This run uses the IHP SG13G2 PDK with a modified .lib file. The gates' delay, capacitance and power values were changed, so the results differ from those of the original IHP SG13G2. The other PDK files (.lef, .gds, wire RC) are unchanged.

### src/rtl/cop0_pkg.sv
// Shared COP0 definitions: sequencer states, register addresses, fixed write masks.
// EXC_BADVA only exists when COP0_BADVADDR_WRITE_EN is defined.
package cop0_pkg;

  typedef enum logic [2:0] {
    IDLE,
    EXC_EPC,
    EXC_CAUSE,
`ifdef COP0_BADVADDR_WRITE_EN
    EXC_BADVA,
`endif
    EXC_STATUS,
    ERET_STATUS
  } seq_state_t;

  localparam logic [4:0]  REG_BADVADDR   = 5'd8;
  localparam logic [4:0]  REG_STATUS     = 5'd12;
  localparam logic [4:0]  REG_CAUSE      = 5'd13;
  localparam logic [4:0]  REG_EPC        = 5'd14;
  localparam logic [4:0]  REG_PRID       = 5'd15;
  localparam logic [2:0]  SEL0           = 3'd0;
  localparam logic [31:0] MASK_FULL      = 32'hFFFF_FFFF;
  localparam logic [31:0] MASK_CAUSE_EXC = 32'h8000_007C;
  localparam logic [31:0] MASK_CAUSE_SW  = 32'h0000_0300;

  typedef struct packed {
    logic [4:0]  rd;
    logic [2:0]  sel;
    logic [31:0] wdata;
    logic [31:0] wmask;
  } cop0_write_t;

  // Software may not touch BadVAddr or PRId, and only the Cause soft-interrupt bits.
  function automatic logic [31:0] mtc0_write_mask(input logic [4:0] rd, input logic [2:0] sel);
    logic [31:0] mask;
    mask = MASK_FULL;
    if (sel == SEL0) begin
      case (rd)
        REG_BADVADDR, REG_PRID: mask = '0;
        REG_CAUSE:              mask = MASK_CAUSE_SW;
        default:                mask = MASK_FULL;
      endcase
    end
    return mask;
  endfunction

endpackage

### src/rtl/cop0_write_filter.sv
// Per-register writable-bit filter applied to MTC0 writes.
module cop0_write_filter
  import cop0_pkg::*;
(
  input  logic [4:0]  rd,
  input  logic [2:0]  sel,
  input  logic [31:0] data,
  output logic [31:0] wdata,
  output logic [31:0] wmask
);

  assign wdata = data;
  assign wmask = mtc0_write_mask(rd, sel);

endmodule

### src/rtl/cop0_write_sequencer.sv
// Serialises MTC0, exception-commit and ERET updates onto one registered COP0 write port.
// Optional BadVAddr write on exceptions is enabled by COP0_BADVADDR_WRITE_EN.
module cop0_write_sequencer
  import cop0_pkg::*;
#(
  parameter int STATUS_EXL_BIT = 1
) (
  input  logic        clk,
  input  logic        reset_n,
  input  logic        mtc0_valid,
  output logic        mtc0_ready,
  input  logic [4:0]  mtc0_rd,
  input  logic [2:0]  mtc0_sel,
  input  logic [31:0] mtc0_data,
  input  logic        exc_valid,
  output logic        exc_ready,
  input  logic [31:0] exc_pc,
  input  logic [4:0]  exc_code,
  input  logic        exc_bd,
  input  logic [31:0] exc_badva,
  input  logic        exc_badva_valid,
  input  logic        eret_valid,
  output logic        eret_ready,
  input  logic [31:0] status_in,
  output logic        cop0_we,
  output logic [4:0]  cop0_rd,
  output logic [2:0]  cop0_sel,
  output logic [31:0] cop0_wdata,
  output logic [31:0] cop0_wmask,
  output logic        busy,
  output logic        exc_done
);

  localparam logic [31:0] EXL_MASK = 32'h1 << STATUS_EXL_BIT;

  seq_state_t  state;
  cop0_write_t port_q;
  logic [4:0]  lat_code;
  logic        lat_bd;
  logic [31:0] filt_wdata;
  logic [31:0] filt_wmask;

`ifdef COP0_BADVADDR_WRITE_EN
  logic [31:0] lat_badva;
  logic        lat_badva_valid;
`else
  logic unused_badva;
  assign unused_badva = ^{1'b0, exc_badva, exc_badva_valid};
`endif

  function automatic cop0_write_t mk_write(input logic [4:0] rd, input logic [2:0] sel,
                                           input logic [31:0] wdata, input logic [31:0] wmask);
    cop0_write_t w;
    w.rd    = rd;
    w.sel   = sel;
    w.wdata = wdata;
    w.wmask = wmask;
    return w;
  endfunction

  cop0_write_filter u_filter (
    .rd    (mtc0_rd),
    .sel   (mtc0_sel),
    .data  (mtc0_data),
    .wdata (filt_wdata),
    .wmask (filt_wmask)
  );

  assign exc_ready  = (state == IDLE);
  assign eret_ready = exc_ready && !exc_valid;
  assign mtc0_ready = eret_ready && !eret_valid;

  assign cop0_rd    = port_q.rd;
  assign cop0_sel   = port_q.sel;
  assign cop0_wdata = port_q.wdata;
  assign cop0_wmask = port_q.wmask;

  // Each state names the write currently on the port; the next write is registered on the way in.
  always_ff @(posedge clk or negedge reset_n) begin
    if (!reset_n) begin
      state    <= IDLE;
      port_q   <= '0;
      cop0_we  <= 1'b0;
      busy     <= 1'b0;
      exc_done <= 1'b0;
      lat_code <= '0;
      lat_bd   <= 1'b0;
`ifdef COP0_BADVADDR_WRITE_EN
      lat_badva       <= '0;
      lat_badva_valid <= 1'b0;
`endif
    end else begin
      cop0_we  <= 1'b0;
      exc_done <= 1'b0;
      case (state)
        IDLE: begin
          if (exc_valid && exc_ready) begin
            lat_code <= exc_code;
            lat_bd   <= exc_bd;
`ifdef COP0_BADVADDR_WRITE_EN
            lat_badva       <= exc_badva;
            lat_badva_valid <= exc_badva_valid;
`endif
            port_q  <= mk_write(REG_EPC, SEL0, exc_bd ? exc_pc - 32'd4 : exc_pc, MASK_FULL);
            cop0_we <= 1'b1;
            busy    <= 1'b1;
            state   <= EXC_EPC;
          end else if (eret_valid && eret_ready) begin
            port_q  <= mk_write(REG_STATUS, SEL0, 32'h0, EXL_MASK);
            cop0_we <= 1'b1;
            busy    <= 1'b1;
            state   <= ERET_STATUS;
          end else if (mtc0_valid && mtc0_ready) begin
            port_q  <= mk_write(mtc0_rd, mtc0_sel, filt_wdata, filt_wmask);
            cop0_we <= 1'b1;
          end
        end
        EXC_EPC: begin
          port_q  <= mk_write(REG_CAUSE, SEL0, {lat_bd, 24'b0, lat_code, 2'b0}, MASK_CAUSE_EXC);
          cop0_we <= 1'b1;
          state   <= EXC_CAUSE;
        end
        EXC_CAUSE: begin
          cop0_we <= 1'b1;
`ifdef COP0_BADVADDR_WRITE_EN
          if (lat_badva_valid) begin
            port_q <= mk_write(REG_BADVADDR, SEL0, lat_badva, MASK_FULL);
            state  <= EXC_BADVA;
          end else begin
            port_q   <= mk_write(REG_STATUS, SEL0, status_in | EXL_MASK, EXL_MASK);
            exc_done <= 1'b1;
            state    <= EXC_STATUS;
          end
`else
          port_q   <= mk_write(REG_STATUS, SEL0, status_in | EXL_MASK, EXL_MASK);
          exc_done <= 1'b1;
          state    <= EXC_STATUS;
`endif
        end
`ifdef COP0_BADVADDR_WRITE_EN
        EXC_BADVA: begin
          port_q   <= mk_write(REG_STATUS, SEL0, status_in | EXL_MASK, EXL_MASK);
          cop0_we  <= 1'b1;
          exc_done <= 1'b1;
          state    <= EXC_STATUS;
        end
`endif
        EXC_STATUS, ERET_STATUS: begin
          busy  <= 1'b0;
          state <= IDLE;
        end
        default: begin
          busy  <= 1'b0;
          state <= IDLE;
        end
      endcase
    end
  end

endmodule
### config.mk
export PLATFORM = ihp-sg13g2
export DESIGN_NAME = cop0_write_sequencer
export DESIGN_NICKNAME = d
export VERILOG_FILES = /design/src/rtl/cop0_pkg.sv /design/src/rtl/cop0_write_filter.sv /design/src/rtl/cop0_write_sequencer.sv
export SDC_FILE = /design/constraint.sdc
export NUM_CORES = 1
export LEC_CHECK = 0
export ABC_AREA = 0
export ABC_CLOCK_PERIOD_IN_PS = 1900
export BUFFER_PORTS_ARGS = -buffer_cell sg13g2_buf_2
export CAP_MARGIN = 10
export CORE_ASPECT_RATIO = 2
export CORE_MARGIN = 25
export CORE_UTILIZATION = 47
export DETAILED_ROUTE_END_ITERATION = 7
export LIB_FILES = /design/modified/sg13g2_stdcell_typ_1p20V_25C.lib
export PLACE_DENSITY = 0.86
export SETUP_SLACK_MARGIN = 0.5
export SYNTH_ARGS = -nofsm -noshare
export SYNTH_HDL_FRONTEND = slang
export SYNTH_HIERARCHICAL = 1
export SYNTH_SLANG_ARGS = --single-unit
export TNS_END_PERCENT = 20
### constraint.sdc
create_clock -name clk -period 1.9 [get_ports clk]
set_input_delay 0.285 -clock clk [delete_from_list [all_inputs] [get_ports clk]]
set_output_delay 0.285 -clock clk [all_outputs]
set_load 0.02 [all_outputs]
### ihp-sg13g2_excerpts/config.mk
# Excerpt of ihp-sg13g2/config.mk
# The design's config.mk overrides what is set with ?=.
export DONT_USE_CELLS += \
sg13g2_lgcp_1 \
sg13g2_sighold \
sg13g2_slgcp_1 \
sg13g2_dfrbp_2
export IO_PLACER_V ?= Metal2
export IO_PLACER_H ?= Metal3
export CORE_MARGIN ?= 17.5
export PLACE_DENSITY ?= 0.65
export MIN_ROUTING_LAYER    ?= Metal2
export MAX_ROUTING_LAYER    ?= Metal5
### ihp-sg13g2_excerpts/tech.lef
# Excerpt of ihp-sg13g2/lef/sg13g2_tech.lef
LAYER Metal2
  TYPE ROUTING ;
  DIRECTION VERTICAL ;
  PITCH 0.48 ;
  WIDTH 0.20 ;
END Metal2
LAYER Metal3
  TYPE ROUTING ;
  DIRECTION HORIZONTAL ;
  PITCH 0.42 ;
  WIDTH 0.20 ;
END Metal3
LAYER Metal4
  TYPE ROUTING ;
  DIRECTION VERTICAL ;
  PITCH 0.48 ;
  WIDTH 0.20 ;
END Metal4
LAYER Metal5
  TYPE ROUTING ;
  DIRECTION HORIZONTAL ;
  PITCH 0.42 ;
  WIDTH 0.20 ;
END Metal5
# Excerpt of ihp-sg13g2/lef/sg13g2_stdcell.lef
SITE CoreSite
  CLASS CORE ;
  SIZE 0.48 BY 3.78 ;
END CoreSite
### ihp-sg13g2_excerpts/setRC.tcl
# Excerpt of ihp-sg13g2/setRC.tcl
# Resistance in kohm and capacitance in pF, per um of wire. Final timing uses extracted values instead.
set_layer_rc -layer Metal2 -resistance 2.53519E-03 -capacitance 1.69121E-04
set_layer_rc -layer Metal3 -resistance 1.54329E-03 -capacitance 1.82832E-04
set_layer_rc -layer Metal4 -resistance 6.31424E-04 -capacitance 1.66454E-04
set_layer_rc -layer Metal5 -resistance 6.84051E-04 -capacitance 8.57431E-05
set_wire_rc -signal -resistance 2.07259E-03 -capacitance 1.73072E-04
set_wire_rc -clock -resistance 2.48603E-03 -capacitance 1.44812E-04
### ihp-sg13g2_excerpts/modified/cells.lib
/* modified .lib: these are not the original PDK's values */
/* Excerpt of the modified library that the flow read. Cells: for some kinds of gate, the type with
   the most total area after synthesis of the first run. Some cells of the worst setup path after
   synthesis of the first run are included. Some of that path's arcs have their delay table, with
   only the index points near the path's slews and loads. Further tables are examples, with their
   first few index points only. Other cells, attributes and tables are omitted. */
/* /design/modified/sg13g2_stdcell_typ_1p20V_25C.lib (modified) */
library (sg13g2_stdcell_typ_1p20V_25C) {
  delay_model : table_lookup;
  capacitive_load_unit (1,pf);
  leakage_power_unit : "1pW";
  time_unit : "1ns";
  voltage_unit : "1V";
  nom_voltage : 1.2;
  power_lut_template (POWER_7x7ds1) {
    variable_1 : input_transition_time;
    variable_2 : total_output_net_capacitance;
  }
  lu_table_template (TIMING_DELAY_7x7ds1) {
    variable_1 : input_net_transition;
    variable_2 : total_output_net_capacitance;
  }
  power_lut_template (passive_POWER_7x1ds1) {
    variable_1 : input_transition_time;
  }
  cell (sg13g2_a22oi_1) {
    area : 10.8486;
    cell_leakage_power : 116.647;
    pin (Y) {
      direction : "output";
      function : "!((A1*A2)+(B1*B2))";
      timing () {
        related_pin : "A1";
        timing_sense : negative_unate;
        timing_type : combinational;
        cell_rise (TIMING_DELAY_7x7ds1) {
          index_1 ("0.0186, 0.0966, 0.174");
          index_2 ("0.001, 0.0234");
          values ( \
            "0.0497493, 0.170706", \
            "0.0754658, 0.201348", \
            "0.0907585, 0.226853" \
          );
        }
      }
    }
    pin (A1) {
      direction : "input";
      capacitance : 0.00356915;
    }
    pin (A2) {
      direction : "input";
      capacitance : 0.00356004;
    }
    pin (B1) {
      direction : "input";
      capacitance : 0.00349355;
    }
    pin (B2) {
      direction : "input";
      capacitance : 0.0034677;
    }
  }
  cell (sg13g2_and2_1) {
    area : 9.072;
    cell_leakage_power : 161.004;
    pin (X) {
      direction : "output";
      function : "(A*B)";
      timing () {
        related_pin : "A";
        timing_sense : positive_unate;
        timing_type : combinational;
        cell_rise (TIMING_DELAY_7x7ds1) {
          index_1 ("0.0186, 0.0966");
          index_2 ("0.001, 0.0234");
          values ( \
            "0.0914905, 0.186413", \
            "0.135912, 0.232178" \
          );
        }
      }
      timing () {
        related_pin : "B";
        timing_sense : positive_unate;
        timing_type : combinational;
        cell_fall (TIMING_DELAY_7x7ds1) {
          index_1 ("0.0186, 0.0966");
          index_2 ("0.001, 0.0234");
          values ( \
            "0.0847938, 0.162792", \
            "0.134365, 0.213923" \
          );
        }
      }
    }
    pin (A) {
      direction : "input";
      capacitance : 0.00256799;
    }
    pin (B) {
      direction : "input";
      capacitance : 0.00256148;
    }
  }
  cell (sg13g2_buf_1) {
    area : 7.2576;
    cell_leakage_power : 130.174;
    pin (X) {
      direction : "output";
      function : "A";
      timing () {
        related_pin : "A";
        timing_sense : positive_unate;
        timing_type : combinational;
        cell_rise (TIMING_DELAY_7x7ds1) {
          index_1 ("1.263, 2.5074");
          index_2 ("0.001, 0.0234");
          values ( \
            "0.269713, 0.378206", \
            "0.354678, 0.488" \
          );
        }
      }
      internal_power () {
        related_pin : "A";
        rise_power (POWER_7x7ds1) {
          index_1 ("0.0186, 0.0966");
          index_2 ("0.001, 0.0234, 0.039");
          values ( \
            "0.00457154, 0.00489954, 0.00489111", \
            "0.00435444, 0.00462329, 0.00468473" \
          );
        }
      }
    }
    pin (A) {
      direction : "input";
      capacitance : 0.00334982;
    }
  }
  cell (sg13g2_dfrbpq_1) {
    area : 48.9888;
    cell_leakage_power : 638.145;
    pin (Q) {
      direction : "output";
      function : "IQ";
      timing () {
        related_pin : "CLK";
        timing_sense : non_unate;
        timing_type : rising_edge;
        cell_rise (TIMING_DELAY_7x7ds1) {
          index_1 ("0.0186, 0.0966");
          index_2 ("0.001, 0.0234, 0.039");
          values ( \
            "0.157875, 0.223772, 0.267521", \
            "0.195822, 0.262299, 0.306165" \
          );
        }
      }
    }
    pin (CLK) {
      direction : "input";
      capacitance : 0.00365598;
      internal_power () {
        rise_power (passive_POWER_7x1ds1) {
          index_1 ("0.0186, 0.0966");
          values ( \
            "0.00938978, 0.00906142" \
          );
        }
      }
    }
    pin (D) {
      direction : "input";
      capacitance : 0.0018739;
    }
    pin (RESET_B) {
      direction : "input";
      capacitance : 0.00671439;
    }
    ff (IQ,IQN) {
      clear : "RESET_B'";
      clocked_on : "CLK";
      next_state : "D";
    }
  }
  cell (sg13g2_inv_1) {
    area : 5.4432;
    cell_leakage_power : 74.3438;
    pin (Y) {
      direction : "output";
      function : "!(A)";
      timing () {
        related_pin : "A";
        timing_sense : negative_unate;
        timing_type : combinational;
        cell_rise (TIMING_DELAY_7x7ds1) {
          index_1 ("0.0186, 0.0966");
          index_2 ("0.001, 0.0234, 0.039");
          values ( \
            "0.0195365, 0.0806521, 0.12173", \
            "0.0378417, 0.12101, 0.163725" \
          );
        }
      }
    }
    pin (A) {
      direction : "input";
      capacitance : 0.00326889;
    }
  }
  cell (sg13g2_mux2_1) {
    area : 18.144;
    cell_leakage_power : 354.728;
    pin (X) {
      direction : "output";
      function : "(!S*A0)+(S*A1)";
      timing () {
        related_pin : "A0";
        timing_sense : positive_unate;
        timing_type : combinational;
        cell_rise (TIMING_DELAY_7x7ds1) {
          index_1 ("0.0186, 0.0966, 0.174");
          index_2 ("0.001, 0.0234, 0.039");
          values ( \
            "0.0940926, 0.1782, 0.231068", \
            "0.136389, 0.220893, 0.273875", \
            "0.165171, 0.250739, 0.303891" \
          );
        }
      }
    }
    pin (A0) {
      direction : "input";
      capacitance : 0.00336447;
    }
    pin (A1) {
      direction : "input";
      capacitance : 0.00349038;
    }
    pin (S) {
      direction : "input";
      capacitance : 0.00611088;
    }
  }
  cell (sg13g2_nand2_1) {
    area : 7.2576;
    cell_leakage_power : 103.994;
    pin (Y) {
      direction : "output";
      function : "!(A*B)";
      timing () {
        related_pin : "A";
        timing_sense : negative_unate;
        timing_type : combinational;
        cell_rise (TIMING_DELAY_7x7ds1) {
          index_1 ("0.0186, 0.0966");
          index_2 ("0.001, 0.0234, 0.039");
          values ( \
            "0.0270344, 0.103364, 0.154814", \
            "0.0520097, 0.15412, 0.207406" \
          );
        }
      }
    }
    pin (A) {
      direction : "input";
      capacitance : 0.00314566;
    }
    pin (B) {
      direction : "input";
      capacitance : 0.00324615;
    }
  }
  cell (sg13g2_nor4_1) {
    area : 10.8864;
    pin (Y) {
      direction : "output";
      function : "!(A+B+C+D)";
      timing () {
        related_pin : "D";
        timing_sense : negative_unate;
        timing_type : combinational;
        cell_fall (TIMING_DELAY_7x7ds1) {
          index_1 ("0.0186, 0.0966, 0.174");
          index_2 ("0.001, 0.0234");
          values ( \
            "0.0259623, 0.0782687", \
            "0.0521657, 0.126004", \
            "0.0660401, 0.161948" \
          );
        }
      }
    }
    pin (A) {
      direction : "input";
      capacitance : 0.00319582;
    }
    pin (B) {
      direction : "input";
      capacitance : 0.00321321;
    }
    pin (C) {
      direction : "input";
      capacitance : 0.00318039;
    }
    pin (D) {
      direction : "input";
      capacitance : 0.00303087;
    }
  }
  cell (sg13g2_nor4_2) {
    area : 21.7728;
    cell_leakage_power : 247.423;
    pin (Y) {
      direction : "output";
      function : "!(A+B+C+D)";
    }
    pin (A) {
      direction : "input";
      capacitance : 0.006162;
    }
    pin (B) {
      direction : "input";
      capacitance : 0.00611736;
    }
    pin (C) {
      direction : "input";
      capacitance : 0.0060691;
    }
    pin (D) {
      direction : "input";
      capacitance : 0.00592135;
    }
  }
  cell (sg13g2_o21ai_1) {
    area : 9.072;
    cell_leakage_power : 127.906;
    pin (Y) {
      direction : "output";
      function : "!((A1+A2)*B1)";
      timing () {
        related_pin : "A2";
        timing_sense : negative_unate;
        timing_type : combinational;
        cell_rise (TIMING_DELAY_7x7ds1) {
          index_1 ("0.0186, 0.0966");
          index_2 ("0.001, 0.0234, 0.039, 0.0648, 0.108");
          values ( \
            "0.0783683, 0.289928, 0.433806, 0.671485, 1.06832", \
            "0.117783, 0.337669, 0.482019, 0.719856, 1.11761" \
          );
        }
      }
      internal_power () {
        related_pin : "B1";
        rise_power (POWER_7x7ds1) {
          index_1 ("0.0186, 0.0966, 0.174");
          index_2 ("0.001, 0.0234");
          values ( \
            "0.00214041, 0.00278949", \
            "0.00194658, 0.00249118", \
            "0.00213398, 0.00230836" \
          );
        }
      }
    }
    pin (A1) {
      direction : "input";
      capacitance : 0.003911;
    }
    pin (A2) {
      direction : "input";
      capacitance : 0.0038751;
    }
    pin (B1) {
      direction : "input";
      capacitance : 0.00372317;
    }
  }
  cell (sg13g2_or4_1) {
    area : 14.5152;
    cell_leakage_power : 129.073;
    pin (X) {
      direction : "output";
      function : "(A+B+C+D)";
      timing () {
        related_pin : "A";
        timing_sense : positive_unate;
        timing_type : combinational;
        cell_rise (TIMING_DELAY_7x7ds1) {
          index_1 ("0.0186, 0.0966, 0.174");
          index_2 ("0.001, 0.0234");
          values ( \
            "0.0857885, 0.174233", \
            "0.1405, 0.22875", \
            "0.178307, 0.268125" \
          );
        }
      }
    }
    pin (A) {
      direction : "input";
      capacitance : 0.00344184;
    }
    pin (B) {
      direction : "input";
      capacitance : 0.00332121;
    }
    pin (C) {
      direction : "input";
      capacitance : 0.00327764;
    }
    pin (D) {
      direction : "input";
      capacitance : 0.00316845;
    }
  }
  cell (sg13g2_xnor2_1) {
    area : 14.5152;
    cell_leakage_power : 233.72;
    pin (Y) {
      direction : "output";
      function : "!(A^B)";
      timing () {
        related_pin : "A";
        timing_sense : non_unate;
        timing_type : combinational;
        cell_rise (TIMING_DELAY_7x7ds1) {
          index_1 ("0.0186, 0.0966");
          index_2 ("0.001, 0.0234, 0.039");
          values ( \
            "0.0538521, 0.184551, 0.273584", \
            "0.0811184, 0.216397, 0.30579" \
          );
        }
      }
    }
    pin (A) {
      direction : "input";
      capacitance : 0.00680237;
    }
    pin (B) {
      direction : "input";
      capacitance : 0.00615686;
    }
  }
}
(results with the modified .lib)
# The excerpt's cells in the synthesized netlist of the first run

Cells by type:

| cell type        | count | area of all instances (µm²) |
|---|---|---|
| dfrbpq_1         | 84    | 4115.1 |
| o21ai_1          | 54    | 489.9 |
| buf_1            | 62    | 450.0 |
| nand2_1          | 56    | 406.4 |
| a22oi_1          | 34    | 368.9 |
| mux2_1           | 18    | 326.6 |
| nor4_2           | 12    | 261.3 |
| inv_1            | 32    | 174.2 |
| xnor2_1          | 8     | 116.1 |
| and2_1           | 9     | 81.6 |
| or4_1            | 5     | 72.6 |
| nor4_1           | 3     | 32.7 |
| other types (25) | 227   | 2634.5 |
| total            | 604   | 9529.8 |

# Cell delays on the worst setup path before layout of the first run

Ideal clock, no wire load.

Kind: input port to flip-flop
Arrival at the input port: 0.2850 ns

Arcs:

| cell type | arc     | transitions  | slew at the input (ns) | load (pF) | arc delay (ns) | output arrival (ns) |
|---|---|---|---|---|---|---|
| and2_1    | B to X  | fall to fall | 0.0000                 | 0.0071    | 0.0942         | 0.3792 |
| o21ai_1   | A2 to Y | fall to rise | 0.0451                 | 0.1018    | 1.0284         | 1.4076 |
| buf_1     | A to X  | rise to rise | 1.3511                 | 0.0026    | 0.2835         | 1.6910 |
| and2_1    | A to X  | rise to rise | 0.0706                 | 0.0031    | 0.1302         | 1.8212 |
| nor4_1    | D to Y  | rise to fall | 0.0395                 | 0.0037    | 0.0399         | 1.8611 |
| o21ai_1   | A2 to Y | fall to rise | 0.0403                 | 0.0019    | 0.0976         | 1.9586 |

Arrival time: 1.9586 ns
Required time: 1.7628 ns
Path slack: -0.1959 ns

(results with the modified .lib)
==> metrics, run 1 <==
outcome=finished with violations; failing checks=max-fanout violations; Psw=3.531 mW; Die Wd=150.7 µm; mapped cell area=0.009531 mm²; final wirelength=25820 µm; syn_nets=752; vias in the first global route=4998; final net count=962; max-fanout violation count=1; DRT Pass-1 Iters=4; Antenna diodes=0; largest net degree at the start of global routing=17; Sw Share=0.3805; Fin Hold WS=0.04926 ns; DRC=0; Die H=251.4 µm; GPL Wtd Cong=0.5775; Crit Path Max Fanout=7; wire per inst=31.34 µm; Leak=520.3 nW; top-area cell type share of the netlist area=0.4318; worst path required time=2.21 ns; area grow syn2layout=27.68%; ratio of cells with drive above 1 in the final layout=0.3641; routed wl Metal4=906 µm; Startpoint Class=register; Final Hold Vio Count=0; Max Clock Freq=687.1 MHz; Hold Crit Class=input port to register; Clock Latency Late Sink=0.45 ns; die footprint=0.03788 mm²; Synth area leader=dfrbpq_1; TritonCTS Buffers=17; non-filler cells in the finished layout=824; IO Count=226; Slew @ Worst Pin=0.3321 ns; gr ovfl total=0; Final Setup Violations=0; Warnings, synthesis=4; R2R Setup Slk=0.44 ns; Most used DFF post-synth=dfrbpq_1; tap cells=0; DRT Metal2 WL=13690 µm; Setup crit end kind=register; global-route usage over all layers=0.09152; initial core utilization=0.4857; CP Class=register to register; DR vias=5024; CTS Sinks=84; setup TNS=0 ns; Vias per Instance=6.097; row cnt=52; Seq/Total Area, Yosys=0.4318; Slew HR=0.8676; Reg clk slew, reported paths=0.04 ns; clock buffer depth=2; Routed Metal3 length=11230 µm; count of different cell masters after synthesis=37; Clk pwr share=0.205; Tmin final=1.455 ns; mean post-synth cell area=15.78 µm²; register bit total from synthesis=84; Data arrival, critical path=1.77 ns; # Max-Cap Violations=0; Detailed Place HPWL=21060 µm; number of H-tree levels=4; initial DRC count=362; core area=0.01962 mm²; Final period util=0.7660; RSZ-0062 raised after global routing=yes; maximum VDD drop=7.829 mV; combinational power share=0.424; Clock Skews=0.007254 ns; initial antenna violation count=0; Layout Utilization=0.6201; Port Buffers=191; Design Power=9.280 mW; fin. max-slew vios=0; placed cells=781; Flop pwr share=0.371; pwr dens=762.6 mW/mm²; CTS tree=built; Cells after Synth=604; largest cells by area after synthesis=dfrbpq_1 43%, o21ai_1 5.1%, buf_1 4.7%; internal power=5.749 mW; Routed Antenna Nets=0; first-pass GRT wire length=36780 µm; Root Buffer=buf_8
synthesized netlist by cell type (2+ instances only):
master    instances
xnor2_1           8
nand4_1           9
nor3_2            4
inv_1            32
nor2b_1           6
nor2b_2           2
buf_2             8
o21ai_1          54
nand3_1          19
a22oi_1          34
a21oi_1          36
or2_1             4
xor2_1            2
buf_8            14
a221oi_1         24
nand3b_1          5
nor4_1            3
buf_1            62
nor4_2           12
and2_1            9
a21o_1           12
nor2_1           24
or3_1             3
nor3_1           13
mux2_1           18
or4_1             5
nand2b_1         12
dfrbpq_1         84
nand2_1          56
buf_4            23
worst max-delay path, cell delays in order, from the launching register on:
cell      delay [ns]
dfrbpq_2        0.24
nor4_2          0.24
a21o_2          0.24
buf_1           0.21
buf_1           0.23
nand2_1         0.11
o21ai_1         0.06
final timing paths:
| check | from | endpoint | depth (start not counted) |
|---|---|---|---|
| worst max-delay path | state[0]$_DFFE_PN0P_ | cop0_wdata[2]$_DFFE_PN0P_ | 6 |
| worst min-delay path | mtc0_rd[0] | cop0_rd[0]$_DFFE_PN0P_ | 3 |
| worst max register to register | state[0]$_DFFE_PN0P_ | cop0_wdata[2]$_DFFE_PN0P_ | 6 |
| worst min register to register | cop0_wdata[15]$_DFFE_PN0P_ | cop0_wdata[15]$_DFFE_PN0P_ | 2 |
| max in group asynchronous | reset_n | cop0_sel[2]$_DFFE_PN0P_ | 3 |
| min in group asynchronous | reset_n | cop0_wdata[4]$_DFFE_PN0P_ | 1 |
state kept, by name (all words and copies together) (netlist names), 3 cells and up:
| name | count |
|---|---|
| cop0_rd | 5 |
| lat_code | 5 |
| cop0_sel | 3 |
| cop0_wdata | 32 |
| state | 3 |
| cop0_wmask | 32 |
metal layers:
metal,share of wire,global-route usage
Metal4,0.035,0.003634
Metal2,0.53,0.2327
Metal5,0,0
Metal3,0.43,0.1398
placed cells by master, fill, tap and decap left out, drive strengths merged, types with 4 or more instances in the layout:
cell type / instances
buf: 327
dfrbpq: 84
nand2: 57
o21ai: 54
a21oi: 36
a22oi: 34
inv: 33
nor2: 25
a221oi: 24
nand3: 19
mux2: 18
nor3: 17
nor4: 15
nand2b: 13
a21o: 12
nand4: 9
and2: 9
xnor2: 8
nor2b: 8
or4: 6
nand3b: 5
or2: 4
power groups by stage:
stage / logic (mW) / clock network [mW] / registers (mW)
2_1_floorplan: 2.13 / 0 / 3.79
5_1_grt: 4.30 / 2.00 / 3.53
3_3_place_gp: 3.53 / 0 / 3.44
4_1_cts: 3.75 / 1.92 / 3.45
6_report: 3.94 / 1.90 / 3.45
3_5_place_dp: 3.61 / 0 / 3.46
layout make-up:
type	count	area, µm²
sequential	84	4121
fill	1005	7455
clock buffer	29	858.2
timing repair buffer	298	2932
inverter	33	181.4
multi-input combinational	380	4077
cell families (layout without fill, tap and decap cells):
group / Yosys count / count (layout) / share of synthesized area
AND/OR/NAND/NOR: 192 / 192 / 0.1982
AO/OA/AOI/OAI: 160 / 160 / 0.1769
buffers and inverters: 140 / 360 / 0.1436
flip-flops: 84 / 84 / 0.4318
multiplexers: 18 / 18 / 0.03427
XOR/XNOR: 10 / 10 / 0.01523
metrics by stage:
stage	cell area (µm²)	setup slack, ns
after floorplan	9531	-0.1959
after global placement	10910	0.1068
after detailed placement	10920	0.04829
after CTS	11950	0.4454
after global routing	12170	0.3832
final	12170	0.4446
repair_timing:
item	in CTS	in global routing
gates resized for setup	29	26
setup buffers	5	9
hold buffers	0	0
setup endpoints to repair	77	75
pin swaps	4	7
Note: power is estimated with default switching activity, not from simulation.
==> inputs of run 2 (changes only) <==
ABC_CLOCK_PERIOD_IN_PS = 1300   (was 1900)
clock period = 1.3 ns   (was 1.9 ns; I/O delays follow)
(results with the modified .lib)
==> run 2 against run 1 <==
Effect of this change:
- register-to-register slack got worse by 0.69 ns
- die area stayed put
- clock skew down 0.0011 ns
- hold slack got worse by 0.028 ns
- combinational power grew 110%
- the flow finishes with violations (max-fanout violations, negative setup slack)
- core utilization rose by 15 points
- sequential cell count unchanged
- power increased by 79%
- global-route usage is 2.2 points higher
- critical path depth rose by 3
==> metrics, run 2 (same netlist as run 1, synthesis figures left out) <==
outcome=finished with violations; failing checks=max-fanout violations, negative setup slack; Root Buffer=buf_8; GPL Wtd Cong=0.5815; routed wl Metal4=3292 µm; TritonCTS Buffers=17; Die H=251.4 µm; internal power=10.30 mW; delay-heaviest family, CP=buffers and inverters; area grow syn2layout=57.89%; CTS tree=built; hold path cells=3; CTS Sinks=84; die footprint=0.03788 mm²; Max Clock Freq=645.4 MHz; Clock Latency Late Sink=0.44 ns; vias in the first global route=5711; Routed Antenna Nets=0; final wirelength=32760 µm; Port Buffers=191; reg2reg path depth=9; Startpoint Class=register; worst path required time=1.60 ns; maximum VDD drop=22.05 mV; R2R Setup Slk=-0.25 ns; number of H-tree levels=4; Vias per Instance=6.522; Leak=484.6 nW; slowest CP cell=and2_2; Sw Share=0.3787; Tmin final=1.549 ns; worst path cell trace=buf_2 -> nor3_2 -> buf_1 -> and2_2 -> buf_16 -> buf_16 -> nand2b_1 -> mux2_1 -> a22oi_1; Clock Skews=0.006204 ns; tap cells=0; DRC=0; initial DRC count=612; Psw=6.279 mW; Flop pwr share=0.338; Setup crit end kind=register; largest stage delay on the critical path=0.21 ns; combinational power share=0.491; IO Count=226; Slew HR=0.8616; setup TNS=-9.857 ns; Final Hold Vio Count=0; CP Class=register to register; Routed Metal3 length=12860 µm; initial core utilization=0.4857; DR vias=6065; Die Wd=150.7 µm; Hold Crit Class=input port to register; global-route usage over all layers=0.1138; largest net degree at the start of global routing=17; initial antenna violation count=0; fin. max-slew vios=0; ratio of cells with drive above 1 in the final layout=0.4667; wire per inst=35.22 µm; most used cell, CP=buf_16; RSZ-0062 raised after global routing=yes; DRT Metal2 WL=16610 µm; Layout Utilization=0.7668; Clk pwr share=0.170; Antenna diodes=0; Slew @ Worst Pin=0.3469 ns; Final period util=1.192; most frequent cells in the layout=174 x buf_2, 101 x buf_8, 92 x buf_1; PnR worst setup slack=-0.2495 ns; Crit Path Max Fanout=8; final net count=1068; Final Setup Violations=79; Detailed Place HPWL=22130 µm; commonest non-fill, non-tap cell in the layout=buf_2; row cnt=52; first-pass GRT wire length=45480 µm; # Max-Cap Violations=0; DRT Pass-1 Iters=5; Reg clk slew, reported paths=0.04 ns; gr ovfl total=0; max-fanout violation count=1; core area=0.01962 mm²; pwr dens=1102 mW/mm²; clock buffer depth=2; worst path bufs/invs=4; Data arrival, critical path=1.85 ns; CP Depth=9
-- run 2: changes by cell type in the layout (fill, tap and decap cells not counted), sizes merged --
cell         previous run  this run
dlygate4sd3             0        33
buf                   327       400
-- run 2: final cells by class --
cell class / instances / area [µm²]
multi-input cells: 380 / 4204
flip-flops and latches: 84 / 4235
fillers: 720 / 4576
repair buffers: 404 / 5559
inverters: 33 / 192.3
clock buffers: 29 / 858.2
-- run 2: final timing paths --
check                                           start                    endpoint
max                              state[0]$_DFFE_PN0P_  cop0_wdata[20]$_DFFE_PN0P_
min                                     status_in[25]  cop0_wdata[25]$_DFFE_PN0P_
max reg2reg                      state[0]$_DFFE_PN0P_  cop0_wdata[20]$_DFFE_PN0P_
min reg2reg                cop0_wmask[31]$_DFFE_PN0P_  cop0_wmask[31]$_DFFE_PN0P_
max in group asynchronous                     reset_n   cop0_wdata[3]$_DFFE_PN0P_
min in group asynchronous                     reset_n   cop0_wmask[1]$_DFFE_PN0P_
-- run 2: what timing repair did --
action,in CTS,in global routing
hold buffers,33,0
pin swaps,34,26
hold endpoints to repair,24,0
setup endpoints to repair,162,166
resized for setup,180,62
setup buffers,14,4
-- run 2: routing by layer --
| metal | track usage | share of wire |
|---|---|---|
| Metal4 | 0.01211 | 0.10 |
| Metal2 | 0.3072 | 0.51 |
| Metal3 | 0.1538 | 0.39 |
| Metal5 | 0 | 0 |
-- run 2: power by group through the flow --
stage	Combinational, mW	Sequential, mW	Clock, mW
global placement	5.56	5.01	0
finish	8.15	5.60	2.83
global route	8.66	5.69	2.96
floorplan	3.12	5.54	0
detailed placement	5.70	5.05	0
CTS	7.36	5.41	2.81
-- run 2: worst min-delay path, delay by kind of cell --
kind | cells | cell delay [ns]
AOI/OAI and AO/OA | 2 | 0.15
buffers and inverters | 1 | 0.06
-- run 2: stage by stage --
| stage | hold slack (ns) | total power [mW] | std cells | instance area (µm²) | worst slack [ns] |
|---|---|---|---|---|---|
| 6_report | 0.02093 | 16.58 | 930 | 15050 | -0.2495 |
| 5_1_grt | 0.01124 | 17.31 | 930 | 15050 | -0.3305 |
| 4_1_cts | 0.006465 | 15.58 | 926 | 14550 | -0.1885 |
| 3_5_place_dp | 0.2954 | 10.74 | 850 | 11650 | -0.2964 |
| 3_3_place_gp | 0.2910 | 10.57 | 848 | 11630 | -0.2353 |
| 2_1_floorplan | 0.2930 | 8.656 | 604 | 9531 | -0.7059 |
==> inputs of run 3 (changes only) <==
ABC_AREA = 1   (was 0)
PLACE_DENSITY = 0.87   (was 0.86)
(results with the modified .lib)
==> run 3 against run 2 <==
Effect of this change:
- the run still ends with max-fanout violations, negative setup slack unresolved
- critical path depth grew 6
- wire length decreased by 6.3%
- final cell count increased by 6.2%
- clock skew grew 0.0023 ns
- hold slack better by 0.0060 ns
- sequential power decreased by 4%
- area after synthesis decreased by 6.8%
- clock-buffer cell count unchanged
- power fell by 4.8%
- die area fell by 5.0%
- setup slack got worse by 0.061 ns
- cell area down 4.2%
- critical path type unchanged
==> metrics, run 3 <==
outcome=finished with violations; failing checks=max-fanout violations, negative setup slack; commonest non-fill, non-tap cell in the layout=buf_2; Crit Path Max Fanout=8; R2R Setup Slk=-0.31 ns; Die Wd=147.2 µm; register bit total from synthesis=84; CTS Sinks=84; Final Setup Violations=81; syn_nets=797; global-route usage over all layers=0.1122; initial DRC count=591; count leader, synth=inv_1; wire per inst=31.07 µm; final net count=1126; Data arrival, critical path=1.90 ns; max-fanout violation count=1; r2r endpoint=cop0_wdata[1]$_DFFE_PN0P_; reg2reg path depth=15; area grow syn2layout=62.18%; die footprint=0.03599 mm²; largest cells by area after synthesis=dfrbpq_1 46%, a22oi_1 7.9%, inv_1 7.8%; Critical Path Start=state[0]$_DFFE_PN0P_; Most used DFF post-synth=dfrbpq_1; Tmin final=1.610 ns; worst path required time=1.59 ns; gr ovfl total=0; core area=0.01860 mm²; design area=0.01441 mm²; Setup crit end=cop0_wdata[1]$_DFFE_PN0P_; vias in the first global route=5562; tap cells=0; Detailed Place HPWL=21510 µm; fin. max-slew vios=0; largest net degree at the start of global routing=17; number of H-tree levels=4; maximum VDD drop=14.35 mV; Max Clock Freq=621.0 MHz; Clock Skews=0.008458 ns; Routed Antenna Nets=0; setup TNS=-18.17 ns; Warnings, synthesis=4; Layout Utilization=0.7748; initial antenna violation count=0; CTS tree=built; initial core utilization=0.4777; DRT Pass-1 Iters=5; Leak=442.3 nW; DRC=0; Slew HR=0.8691; row cnt=51; Slew @ Worst Pin=0.3283 ns; Post-synth top cells=128 x inv_1, 84 x dfrbpq_1, 76 x buf_1; TritonCTS Buffers=17; PnR worst setup slack=-0.3103 ns; Port Buffers=191; Design Power=15.78 mW; Die H=244.4 µm; mapped cell area=0.008885 mm²; Reg clk slew, reported paths=0.04 ns; Fin Hold WS=0.02693 ns; Synth area leader=dfrbpq_1; ratio of cells with drive above 1 in the final layout=0.4018; CP Class=register to register; Seq/Total Area, Yosys=0.4633; Setup crit end kind=register; Antenna diodes=0; first-pass GRT wire length=42960 µm; placed cells=879; Final period util=1.239; clock buffer depth=2; Final Hold Vio Count=0; top-area cell type share of the netlist area=0.4633; # Max-Cap Violations=0; FF-to-FF Start=state[0]$_DFFE_PN0P_; most frequent cells in the layout=172 x buf_2, 120 x inv_1, 89 x buf_8, 89 x buf_1, 65 x a22oi_1; pwr dens=1095 mW/mm²; GPL Wtd Cong=0.5971; mean post-synth cell area=13.69 µm²; final wirelength=30700 µm; Cells after Synth=649; Root Buffer=buf_8; Startpoint Class=register; DR vias=5892; Placed Area=0.01110 mm²; Clock Latency Late Sink=0.45 ns; non-filler cells in the finished layout=988; dpl ws=-0.5010 ns; RSZ-0062 raised after global routing=yes; count of different cell masters after synthesis=31; Hold Crit Class=input port to register; layout filler cell count=703; Vias per Instance=5.964; IO Count=226
==> run 3: area by class of cell <==
| type | instances | area (µm²) | share of cell area |
|---|---|---|---|
| clock buffers | 29 | 858.2 | 0.05956 |
| inverters | 130 | 736.6 | 0.05112 |
| multi-input cells | 343 | 3355 | 0.2328 |
| flip-flops and latches | 84 | 4224 | 0.2931 |
| repair buffers | 402 | 5236 | 0.3634 |
==> run 3: routing by layer <==
metal	GRT usage	routed length (µm)
Metal2	0.3149	16130
Metal3	0.1470	11600
Metal4	0.008942	2962
Metal5	0	0
==> run 3: repair_timing <==
action / in CTS / in global routing
endpoints found under the hold margin: 32 / 2
hold buffers: 47 / 2
endpoints found under the setup margin: 162 / 162
setup buffers: 27 / 4
resized for setup: 120 / 81
pin swaps: 22 / 11
==> run 3: kinds of logic (layout without fill, tap and decap cells) <==
kind of cell           after synthesis  after routing  share of synthesized area
flip-flops                          84             84                     0.4633
AO/OA/AOI/OAI                      147            147                     0.1766
buffers and inverters              222            561                     0.1699
multiplexers                         5              5                    0.01021
XOR/XNOR                             3              3                   0.004902
AND/OR/NAND/NOR                    188            188                     0.1751
==> run 3: worst min path at each step <==
stage          slack (ns)                 startpoint                         end  cells after the start
2_1_floorplan        0.29                    reset_n            busy$_DFFE_PN0P_                      0
3_3_place_gp         0.28  cop0_wdata[2]$_DFFE_PN0P_   cop0_wdata[2]$_DFFE_PN0P_                      2
3_5_place_dp         0.29  cop0_wdata[2]$_DFFE_PN0P_   cop0_wdata[2]$_DFFE_PN0P_                      2
4_1_cts            0.0001              mtc0_data[23]  cop0_wdata[23]$_DFFE_PN0P_                      3
5_1_grt            -0.007               status_in[4]   cop0_wdata[4]$_DFFE_PN0P_                      5
6_report             0.03               status_in[8]   cop0_wdata[8]$_DFFE_PN0P_                      3
==> run 3: power breakdown <==
| part | internal, mW | total [mW] | switching (mW) |
|---|---|---|---|
| Clock | 1.65 | 2.81 | 1.15 |
| Combinational | 3.42 | 7.57 | 4.15 |
| Sequential | 4.61 | 5.40 | 0.794 |
| Total | 9.68 | 15.8 | 6.10 |
==> run 3: worst max-delay path, cell delays in order (launching register included) <==
cell and delay, ns:
dfrbpq_2 0.19, nor2_2 0.06, inv_2 0.04, nor2_2 0.08, inv_2 0.04, nor2_2 0.10
inv_2 0.05, nor2_2 0.10, inv_2 0.06, nor2_2 0.10, nor2_2 0.10, inv_4 0.12
buf_8 0.14, buf_8 0.10, a221oi_1 0.07, o21ai_1 0.09
